**src/rtl/match_window_counter_pkg.sv**
```systemverilog
// Shared types and default widths for the detection-window counter.
package match_pkg;

  localparam int CNT_W_DEF = 8;
  localparam int WIN_W_DEF = 16;

  typedef enum logic [1:0] {
    IDLE   = 2'd0,
    RUN    = 2'd1,
    REPORT = 2'd2
  } win_state_t;

endpackage

```
**src/rtl/match_window_counter.sv**
```systemverilog
// Counts detector strobes over programmable windows, reports each window's
// count over valid/ready and raises a sticky alarm on reaching a threshold.
module match_window_counter
  import match_pkg::*;
#(
  parameter int CNT_W = CNT_W_DEF,
  parameter int WIN_W = WIN_W_DEF
) (
  input  logic             clk,
  input  logic             rst,
  input  logic             en,
  input  logic             z_in,
  input  logic [WIN_W-1:0] window_len,
  input  logic [CNT_W-1:0] threshold,
  input  logic             clr_alarm,
  input  logic             rep_ready,
  output logic             rep_valid,
  output logic [CNT_W-1:0] rep_count,
  output logic             alarm,
  output logic             busy
);

  localparam logic [CNT_W-1:0] HIT_ONE  = CNT_W'(1);
  localparam logic [CNT_W-1:0] HIT_MAX  = {CNT_W{1'b1}};
  localparam logic [CNT_W-1:0] HIT_ZERO = {CNT_W{1'b0}};
  localparam logic [WIN_W-1:0] WIN_ONE  = WIN_W'(1);
  localparam logic [WIN_W-1:0] WIN_ZERO = {WIN_W{1'b0}};

  win_state_t       state_q, state_d;
  logic [WIN_W-1:0] len_q, len_d;
  logic [CNT_W-1:0] thr_q, thr_d;
  logic [WIN_W-1:0] cyc_q, cyc_d;
  logic [CNT_W-1:0] hit_q, hit_d;
  logic [CNT_W-1:0] rep_count_q, rep_count_d;
  logic             alarm_q, alarm_d;
  logic             rep_valid_q, rep_valid_d;
  logic             busy_q, busy_d;

  logic             start_ok;
  logic             last_cyc;
  logic             alarm_set;
  logic [CNT_W-1:0] hit_inc;

  // Next-state, counter and output computation
  always_comb begin
    state_d     = state_q;
    len_d       = len_q;
    thr_d       = thr_q;
    cyc_d       = cyc_q;
    hit_d       = hit_q;
    rep_count_d = rep_count_q;
    alarm_set   = 1'b0;

    start_ok = en && (window_len != WIN_ZERO);
    last_cyc = (cyc_q == (len_q - WIN_ONE));
    // Saturate rather than wrap so a flooded window still reports the maximum
    if (z_in && (hit_q != HIT_MAX)) begin
      hit_inc = hit_q + HIT_ONE;
    end else begin
      hit_inc = hit_q;
    end

    case (state_q)
      IDLE: begin
        if (start_ok) begin
          len_d   = window_len;
          thr_d   = threshold;
          cyc_d   = WIN_ZERO;
          hit_d   = HIT_ZERO;
          state_d = RUN;
        end else begin
          state_d = IDLE;
        end
      end
      RUN: begin
        if (!en) begin
          state_d = IDLE;
        end else begin
          cyc_d = cyc_q + WIN_ONE;
          hit_d = hit_inc;
          if (last_cyc) begin
            rep_count_d = hit_inc;
            alarm_set   = (hit_inc >= thr_q);
            state_d     = REPORT;
          end else begin
            state_d = RUN;
          end
        end
      end
      REPORT: begin
        if (rep_ready) begin
          if (start_ok) begin
            len_d   = window_len;
            thr_d   = threshold;
            cyc_d   = WIN_ZERO;
            hit_d   = HIT_ZERO;
            state_d = RUN;
          end else begin
            state_d = IDLE;
          end
        end else begin
          state_d = REPORT;
        end
      end
      default: begin
        state_d = IDLE;
      end
    endcase

    // A new alarm in the same cycle as a clear must not be lost
    if (alarm_set) begin
      alarm_d = 1'b1;
    end else if (clr_alarm) begin
      alarm_d = 1'b0;
    end else begin
      alarm_d = alarm_q;
    end

    rep_valid_d = (state_d == REPORT);
    busy_d      = (state_d != IDLE);
  end

  // State, counter and registered-output flops
  always_ff @(posedge clk) begin
    if (rst) begin
      state_q     <= IDLE;
      len_q       <= WIN_ZERO;
      thr_q       <= HIT_ZERO;
      cyc_q       <= WIN_ZERO;
      hit_q       <= HIT_ZERO;
      rep_count_q <= HIT_ZERO;
      alarm_q     <= 1'b0;
      rep_valid_q <= 1'b0;
      busy_q      <= 1'b0;
    end else begin
      state_q     <= state_d;
      len_q       <= len_d;
      thr_q       <= thr_d;
      cyc_q       <= cyc_d;
      hit_q       <= hit_d;
      rep_count_q <= rep_count_d;
      alarm_q     <= alarm_d;
      rep_valid_q <= rep_valid_d;
      busy_q      <= busy_d;
    end
  end

  assign rep_valid = rep_valid_q;
  assign rep_count = rep_count_q;
  assign alarm     = alarm_q;
  assign busy      = busy_q;

endmodule

```
**config.mk**
```make
export PLATFORM = asap7
export DESIGN_NAME = match_window_counter
export DESIGN_NICKNAME = d
export VERILOG_FILES = /design/src/rtl/match_window_counter_pkg.sv /design/src/rtl/match_window_counter.sv
export SDC_FILE = /design/constraint.sdc
export NUM_CORES = 1
export LEC_CHECK = 0
export BUFFER_PORTS_ARGS = -buffer_cell BUFx2_ASAP7_75t_R
export CAP_MARGIN = 20
export CORE_UTILIZATION = 30
export CORNER = TC
export DETAILED_ROUTE_END_ITERATION = 16
export PLACE_DENSITY = 0.55
export SLEW_MARGIN = 0
export SYNTH_ARGS = -nofsm -noshare
export SYNTH_HDL_FRONTEND = slang
export SYNTH_SLANG_ARGS = --single-unit
```
**constraint.sdc**
```tcl
# times in ps, capacitances in fF
create_clock -name clk -period 425 [get_ports clk]
set_input_delay 63.75 -clock clk [delete_from_list [all_inputs] [get_ports clk]]
set_output_delay 63.75 -clock clk [all_outputs]
set_load 2 [all_outputs]
```
# Word level (Yosys, flattened, before mapping)
# Cells that the tools add are included.
# totals
inputBits	30
output_inout_bits	11
reg_bits	61
wordCells	56
# op_classes
reduce_logical	11
n_eq_ne	7
n_lt_le_gt_ge	1
add_sub_neg	3
mux	25
# op_table
cell	n
two-way mux 16 bit	5
two-way mux 8 bit	6
one-hot mux 16 bit (3 select lines)	1
one-hot mux 16 bit (2 select lines)	1
one-hot mux 8 bit (3 select lines)	1
adder 16 x 1 -> 16 bit (second input constant)	1
equality test 16 bit	1
one-hot mux 8 bit (2 select lines)	1
nonzero test 16 bit	1
subtractor 16 x 1 -> 16 bit (second input constant)	1
adder 8 x 1 -> 8 bit (second input constant)	1
greater-or-equal comparator 8 bit	1
!= test 8 bit (second input constant)	1
two-way mux 1 bit	6
two-way mux 2 bit	3
one-hot mux 2 bit (3 select lines)	1
AND reduction 3 bit	2
nonzero test 2 bit	3
equality test 2 bit (second input constant)	2
!= test 2 bit (second input constant)	2
nonzero test 3 bit	1
equality test 2 x 1 -> 1 bit (second input constant)	1
logical AND 1 bit	2
zero test 2 bit	1
AND reduction 2 bit	1

# Depth between registers and ports, before layout
# Gate-level depths: netlist (run 1).
# logic_depth
ltp_word	8
ltp_mapped	9
mapped_depth_nobuf	7

# Worst setup path before layout (run 1)
# Ideal clock, no wire load.
# synth_timing
path_type	register to register
startpoint	reg len_q[1]
endpoint	reg rep_count_q[0], in the netlist rep_count[0]
synth_period_minus_slack_ps	359.0
setup_slack_ps	66.0
n_path_buf	1
arrival_ps	338.1
path_stages_with_launch	9
setup_time_ps	20.9
required_ps	404.1
cell_sequence	DFFHQNx1 > AND4x1 > BUFx6f > AND3x1 > XNOR2x2 > OR5x1 > OR5x1 > OR3x1 > AOI21x1
# synth_via
elab_chain_len	3
# synth_rtl
item	line	rtl
start, declared	match_window_counter.sv:30	logic [WIN_W-1:0] len_q, len_d;
start signal, assigned	match_window_counter.sv:137	len_q <= len_d;
subtractor 16 x 1 -> 16 bit	match_window_counter.sv:55	last_cyc = (cyc_q == (len_q - WIN_ONE));
equality test 16 bit	match_window_counter.sv:55	
AND reduction 3 bit (no source line)	-	
end signal, assigned	match_window_counter.sv:141	rep_count_q <= rep_count_d;
end, declared	match_window_counter.sv:34	logic [CNT_W-1:0] rep_count_q, rep_count_d;
# No other way between the ends.
# A chain may end at the register's enable or synchronous reset.

# Worst setup path after layout (run 1)
# layout_timing
startpoint	reg len_q[2]
endpoint	reg rep_count_q[1], in the netlist rep_count[1]
# The elaborated chain is that of the path after synthesis.

==> results of run 1 <==
-- critical path: stages, from the launching register on --
cell and delay [ps]:
DFFHQNx1_ASAP7_75t_R 70, AND4x1_ASAP7_75t_R 70, AND5x1_ASAP7_75t_R 56, XNOR2x2_ASAP7_75t_R 41, OA211x2_ASAP7_75t_R 37, AND5x1_ASAP7_75t_R 34, NAND2x1_ASAP7_75t_R 24, OA211x2_ASAP7_75t_R 35
-- how the worst max path moves through the flow --
stage / from / end
floorplan: len_q[1] / rep_count[0]
global placement: len_q[2] / rep_count[7]
detailed placement: len_q[2] / rep_count[1]
CTS: len_q[2] / rep_count[1]
global route: len_q[2] / rep_count[3]
finish: len_q[2] / rep_count[1]
-- cell families (layout without fill, tap and decap cells) --
group / Yosys count / count (layout) / share of synthesized area
xor+xnor: 35 / 35 / 0.107
fa+ha+maj: 1 / 1 / 0.00249
flops: 60 / 60 / 0.332
buf+inv: 57 / 99 / 0.0639
simple gates: 151 / 151 / 0.286
compound gates: 91 / 91 / 0.208
-- cells in the final DEF, fill, tap and decap left out, drive strengths merged, types with 3 or more instances in the layout --
master,n
OR2,12
OA21,7
AND5,9
XOR2,17
OAI21,7
NAND2,35
BUF,65
DFFHQN,60
AOI21,6
INV,34
AND4,5
AND3,27
OR5,7
NOR2,4
OR3,13
AO221,3
OA211,40
AND2,16
AO21,13
NAND3,6
NOR3,3
XNOR2,18
OR4,14
-- cell type report --
type                    instances  area [sq um]  share of cell area
clock buffers                  15          1.81              0.0305
inverters                      34          1.49              0.0251
multi-input cells             278          31.8               0.537
flip-flops and latches         60          17.5               0.296
well taps                      96          2.80              0.0473
repair buffers                 50          3.79              0.0640
-- through the flow --
step	instances	hold slack (ps)	total power [W]
finish	533	22.8	0.000398
global route	533	17.7	0.000411
CTS	533	20.0	0.000401
detailed placement	518	68.1	0.000268
global placement	518	67.1	0.000268
floorplan	395	64.5	0.000257
-- power groups by stage --
stage	sequential, W	clock [W]	combinational [W]
after global routing	0.000182	0.000145	0.0000840
after detailed placement	0.000188	0	0.0000799
after global placement	0.000189	0	0.0000796
after floorplan	0.000187	0	0.0000698
final	0.000182	0.000136	0.0000802
after CTS	0.000182	0.000139	0.0000803
-- state kept, by name, summed over array words and instances (netlist names) --
| name | flops |
|---|---|
| alarm | 1 |
| busy | 1 |
| cyc_q | 16 |
| hit_q | 8 |
| len_q | 16 |
| rep_count | 8 |
| state_q | 2 |
| thr_q | 8 |
-- routing by layer --
metal	vias to the layer above	routed length (um)
M1	1495	-
M2	2002	488
M3	145	510
M4	24	77
M5	0	30
M6	0	0
M7	-	0
==> impl_metrics.toml, run 1 <==
[synth]
ys_seq_area_frac = 0.332
yosys.cell_count.top_type = "DFFHQNx1_ASAP7_75t_R"
asyncSetResetFlopFracSynth = 0
yosys-top-cells-count = "DFFHQNx1_ASAP7_75t_R, OA211x2_ASAP7_75t_R, NAND2x1_ASAP7_75t_R, INVx1_ASAP7_75t_R, AND3x1_ASAP7_75t_R"
synthCells = 395
synth.area.top_cells = "DFFHQNx1_ASAP7_75t_R, OA211x2_ASAP7_75t_R, NAND2x1_ASAP7_75t_R"
number_of_unique_standard_cell_types_used_by_synthesis = 39
synth.yosys.warnings = 1
postSynth.topFlopCell = "DFFHQNx1_ASAP7_75t_R"
syn-cell-area_sq_um = 52.7
synth_seq_cells = 60
post_synth.cell_area_avg_sq_um = 0.133
synthDominantCellAreaShare = 0.332
postSynthNetCount = 425
synth_top_cell_by_area = "DFFHQNx1_ASAP7_75t_R"

[die]
fp.dieArea_sq_um = 233
die_h_um = 15.3
floorplan.io_pins = 41
coreArea_sq_um = 171
initial_utilization = 0.308
rows = 48
die-width_um = 15.3

[clock_tree]
worstSkewPairLatency_ps = 63
cts_buffers = 9
holdBufCountCts = 0
cts_sinks = 60
cts_tree = "done"
cts_max_level = 3
clock_tree.buffer_depth = 2
clockRootBuffer = "BUFx4_ASAP7_75t_R"
cts_setup_buffers = 0
post_cts.resized_instances = 0
clk_transition_reported_paths_ps = 20

[sta]
timing.max_slew.rel_slack = 0.653
max_slew.worst_pin.slew_ps = 111
final_max_slew_viol_count = 0
final_hold_viol_count = 0
fin_crit_sh = 0.895
tns_ps = 0
finalWorstSetupSlack_ps = 44.5
final_period_minus_worst_setup_slack_ps = 380
number_of_setup_violations_in_the_final_report = 0
rsz0062_at_grt = "no"
fin_worst_skew_ps = 4.53
max_freq_mhz = 2630

[grt]
grt-ovfl-total = 0
grt.m3_usage = 0.113
m2_layer_usage_reported_by_global_route = 0.143
grt_max_degree = 41
track_usage = 0.0606
first_global_vias = 3479
grt_util_m4 = 0.0194
grt_pass1_wl_um = 1750
grt_most_used_layer = "M2"

[placement]
placement.io_buffers = 40
place_hpwl_um = 835
dpl_worst_slack_ps = 42.7
gp_congestion = 0.566
placement.cell_area_sq_um = 57.4

[power_and_ir_drop]
p_leak_nw = 51.0
comb_power_share = 0.201
pwr-share-clk = 0.342
p_int_w = 0.000293
powerDensity_nw_per_um2 = 6730
power.net_switching_w = 0.000106
seqPwrFrac = 0.457
switching_share = 0.265
ir_drop_mv = 1.28

[run]
cap_viol_max_count = 0

[setup_path]
worstReg2RegStart = "len_q[2]"
worst_r2r_endpoint = "rep_count[1]"
timing.critical_path.to_type = "flop"
r2r_slack_ps = 45
worst_setup_path_start_kind = "flop"
worstPathRequired_ps = 475
path_class = "reg2reg"
cp.arrival_ps = 431
path_max_fanout = 10
timing.reg2reg.worst_path_depth = 7

[routing]
drt-pass1-iter-count = 4
drtAntennaViolNets = 0
totalWireLength_um = 1110
starting_drt_drc_count = 116
detail_route.drc_violations = 0
dr_vias = 3666
wl_per_cell_um = 2.08
via_cell_ratio = 6.88

[finish]
final_area_sq_um = 59.2
n_fill_cell = 827
num-nets-final = 463
share_of_post_route_cells_with_drive_strength_above_1 = 0.421
final_core_util = 0.347
diodes = 0
area.growth.synth_to_final_pct = 12.4

[worst_hold_path]
hp-start = "rst"
hold-path-cell-count = 2
worst_hold_path.endpoint = "rep_count[0]"
hold_path_class = "in2reg"

[outcome]
status = "completed"
No activity file was read; power rests on OpenSTA's default activity.
==> run 2: changes to the inputs <==
--- a/config.mk
+++ b/config.mk
@@ -11,6 +11,7 @@
 export CORNER = TC
 export DETAILED_ROUTE_END_ITERATION = 16
 export PLACE_DENSITY = 0.55
+export REMOVE_ABC_BUFFERS = 1
 export SLEW_MARGIN = 0
 export SYNTH_ARGS = -nofsm -noshare
 export SYNTH_HDL_FRONTEND = slang
==> run 2 against run 1 <==
  * Critical path depth unchanged
  * Worst setup slack improved by 1.4 ps
  * Register-to-register slack about the same
  * Sequential power about the same
  * Via count increased by 2.2%
  * First-iteration DRC count decreased by 25%
  * Hold slack got worse by 2.1 ps
  * Core utilization decreased by 0.068 points
  * Critical endpoint is now rep_count[4]
  * Largest power group unchanged
  * Highest routed layer unchanged
==> impl_metrics.toml, run 2 (synthesis gave the netlist of run 1 again) <==
[outcome]
status = "completed"

[setup_path]
cpMostUsedCell = "OA211x2_ASAP7_75t_R"
crit_buf_inv = 0
timing.critical_path.to_type = "flop"
slowest_stage = "AND4x1_ASAP7_75t_R"
path_max_fanout = 10
worstPathRequired_ps = 474
worst_setup_path_start_kind = "flop"
timing.critical_path.max_delay_family = "simple AND/OR/NAND/NOR gates"
path_class = "reg2reg"
cp.arrival_ps = 428
critical_path.cell_chain = "AND4x1 > AND3x4 > AOI221x1 > OR3x1 > OA211x2 > NAND2x1 > OA211x2"
critical_path.max_stage_delay_ps = 70

[finish]
n_fill_cell = 815
final_area_sq_um = 59.1
mostFrequentLayoutCells = "DFFHQNx1_ASAP7_75t_R, BUFx2_ASAP7_75t_R, OA211x2_ASAP7_75t_R"
num-nets-final = 464
largestRegisters = "cyc_q (16), len_q (16)"
layout.area.seq_sq_um = 17.5
diodes = 0
mostFrequentLayoutCell = "DFFHQNx1_ASAP7_75t_R"
area.growth.synth_to_final_pct = 12.1
multi_input_area_sq_um = 31.8
share_of_post_route_cells_with_drive_strength_above_1 = 0.422

[clock_tree]
cts_tree = "done"
post_cts.resized_instances = 0
cts_max_level = 3
worstSkewPairLatency_ps = 61
cts_sinks = 60
clock_tree.buffer_depth = 2
holdBufCountCts = 0
clk_transition_reported_paths_ps = 20
cts_buffers = 9
cts_setup_buffers = 0
clockRootBuffer = "BUFx4_ASAP7_75t_R"

[run]
cap_viol_max_count = 0

[routing]
m3_wl_um = 518
drt-pass1-iter-count = 4
drtAntennaViolNets = 0
totalWireLength_um = 1070
wire_length_on_m2_um = 457
starting_drt_drc_count = 87
detail_route.drc_violations = 0
dr_vias = 3748
wl_per_cell_um = 2.00
dr_wl_m4_um = 61
via_cell_ratio = 7.02

[sta]
fin_crit_sh = 0.892
final_period_minus_worst_setup_slack_ps = 379
fin_worst_skew_ps = 3.29
tns_ps = 0
number_of_setup_violations_in_the_final_report = 0
rsz0062_at_grt = "no"
timing.max_slew.rel_slack = 0.672
hold_ws_ps = 20.7
max_freq_mhz = 2640
final_hold_viol_count = 0
final_max_slew_viol_count = 0
max_slew.worst_pin.slew_ps = 105

[grt]
grt_max_degree = 41
grt-ovfl-total = 0
first_global_vias = 3549
track_usage = 0.0577
grt_pass1_wl_um = 1700

[power_and_ir_drop]
powerDensity_nw_per_um2 = 6380
ir_drop_mv = 1.47
p_leak_nw = 50.8

[die]
die_h_um = 15.3
coreArea_sq_um = 171
rows = 48
initial_utilization = 0.308
fp.dieArea_sq_um = 233
die-width_um = 15.3
floorplan.io_pins = 41

[placement]
gp_congestion = 0.558
placement.io_buffers = 40
placement.cell_area_sq_um = 57.6
place_hpwl_um = 801

[worst_hold_path]
hold_path_class = "in2reg"
==> run 2: cell types whose count changed in the layout (fill, tap and decap cells not counted) <==
cell                change
BUFx2_ASAP7_75t_R       -1
INVx3_ASAP7_75t_R       +1
BUFx24_ASAP7_75t_R      -1
BUFx4f_ASAP7_75t_R      +1
BUFx6f_ASAP7_75t_R      +2
BUFx3_ASAP7_75t_R       -1
==> run 2: worst paths after layout <==
path / from / to / slack [ps] / cells after the start
worst max-delay path: len_q[2] / rep_count[4] / 46 / 7
worst min-delay path: rst / busy / 21 / 2
worst max register to register: len_q[2] / rep_count[4] / 46 / 7
worst min register to register: alarm / alarm / 67 / 2
==> run 2: through the flow <==
step / cells / setup slack [ps] / util / total power, W
after floorplan: 372 / -73.6 / - / 0.000253
final: 534 / 46.0 / 0.346 / 0.000377
after CTS: 534 / 48.1 / 0.346 / 0.000380
after global placement: 519 / 49.9 / 0.337 / 0.000268
after detailed placement: 519 / 44.4 / 0.337 / 0.000269
after global routing: 534 / 37.7 / 0.346 / 0.000389
==> run 2: report_power, final <==
group / switching (W) / total, W / internal (W)
logic: 0.0000378 / 0.0000805 / 0.0000427
registers: 0.00000753 / 0.000182 / 0.000174
clock network: 0.0000587 / 0.000115 / 0.0000562
==> run 2: routing by layer <==
metal | track usage | up-vias | share of wire
M1 | - | 1498 | -
M5 | 0.0163 | 0 | 0.029
M4 | 0.0192 | 29 | 0.057
M6 | 0 | 0 | 0
M7 | 0 | - | 0
M2 | 0.129 | 2076 | 0.43
M3 | 0.115 | 145 | 0.48
==> run 2: final cells by class <==
| class | instances | share of cell area |
|---|---|---|
| clock buffer | 14 | 0.0239 |
| clock inverter | 1 | 0.00123 |
| inverter | 34 | 0.0252 |
| multi-input combinational | 278 | 0.538 |
| sequential | 60 | 0.296 |
| tap | 96 | 0.0474 |
| timing repair buffer | 51 | 0.0676 |
==> run 2: worst reg2reg max path, stage by stage (launching register included) <==
cell and delay, ps:
DFFHQNx1_ASAP7_75t_R 70, AND4x1_ASAP7_75t_R 70, AND3x4_ASAP7_75t_R 47, AOI221x1_ASAP7_75t_R 28, OR3x1_ASAP7_75t_R 38, OA211x2_ASAP7_75t_R 50
NAND2x1_ASAP7_75t_R 31, OA211x2_ASAP7_75t_R 34
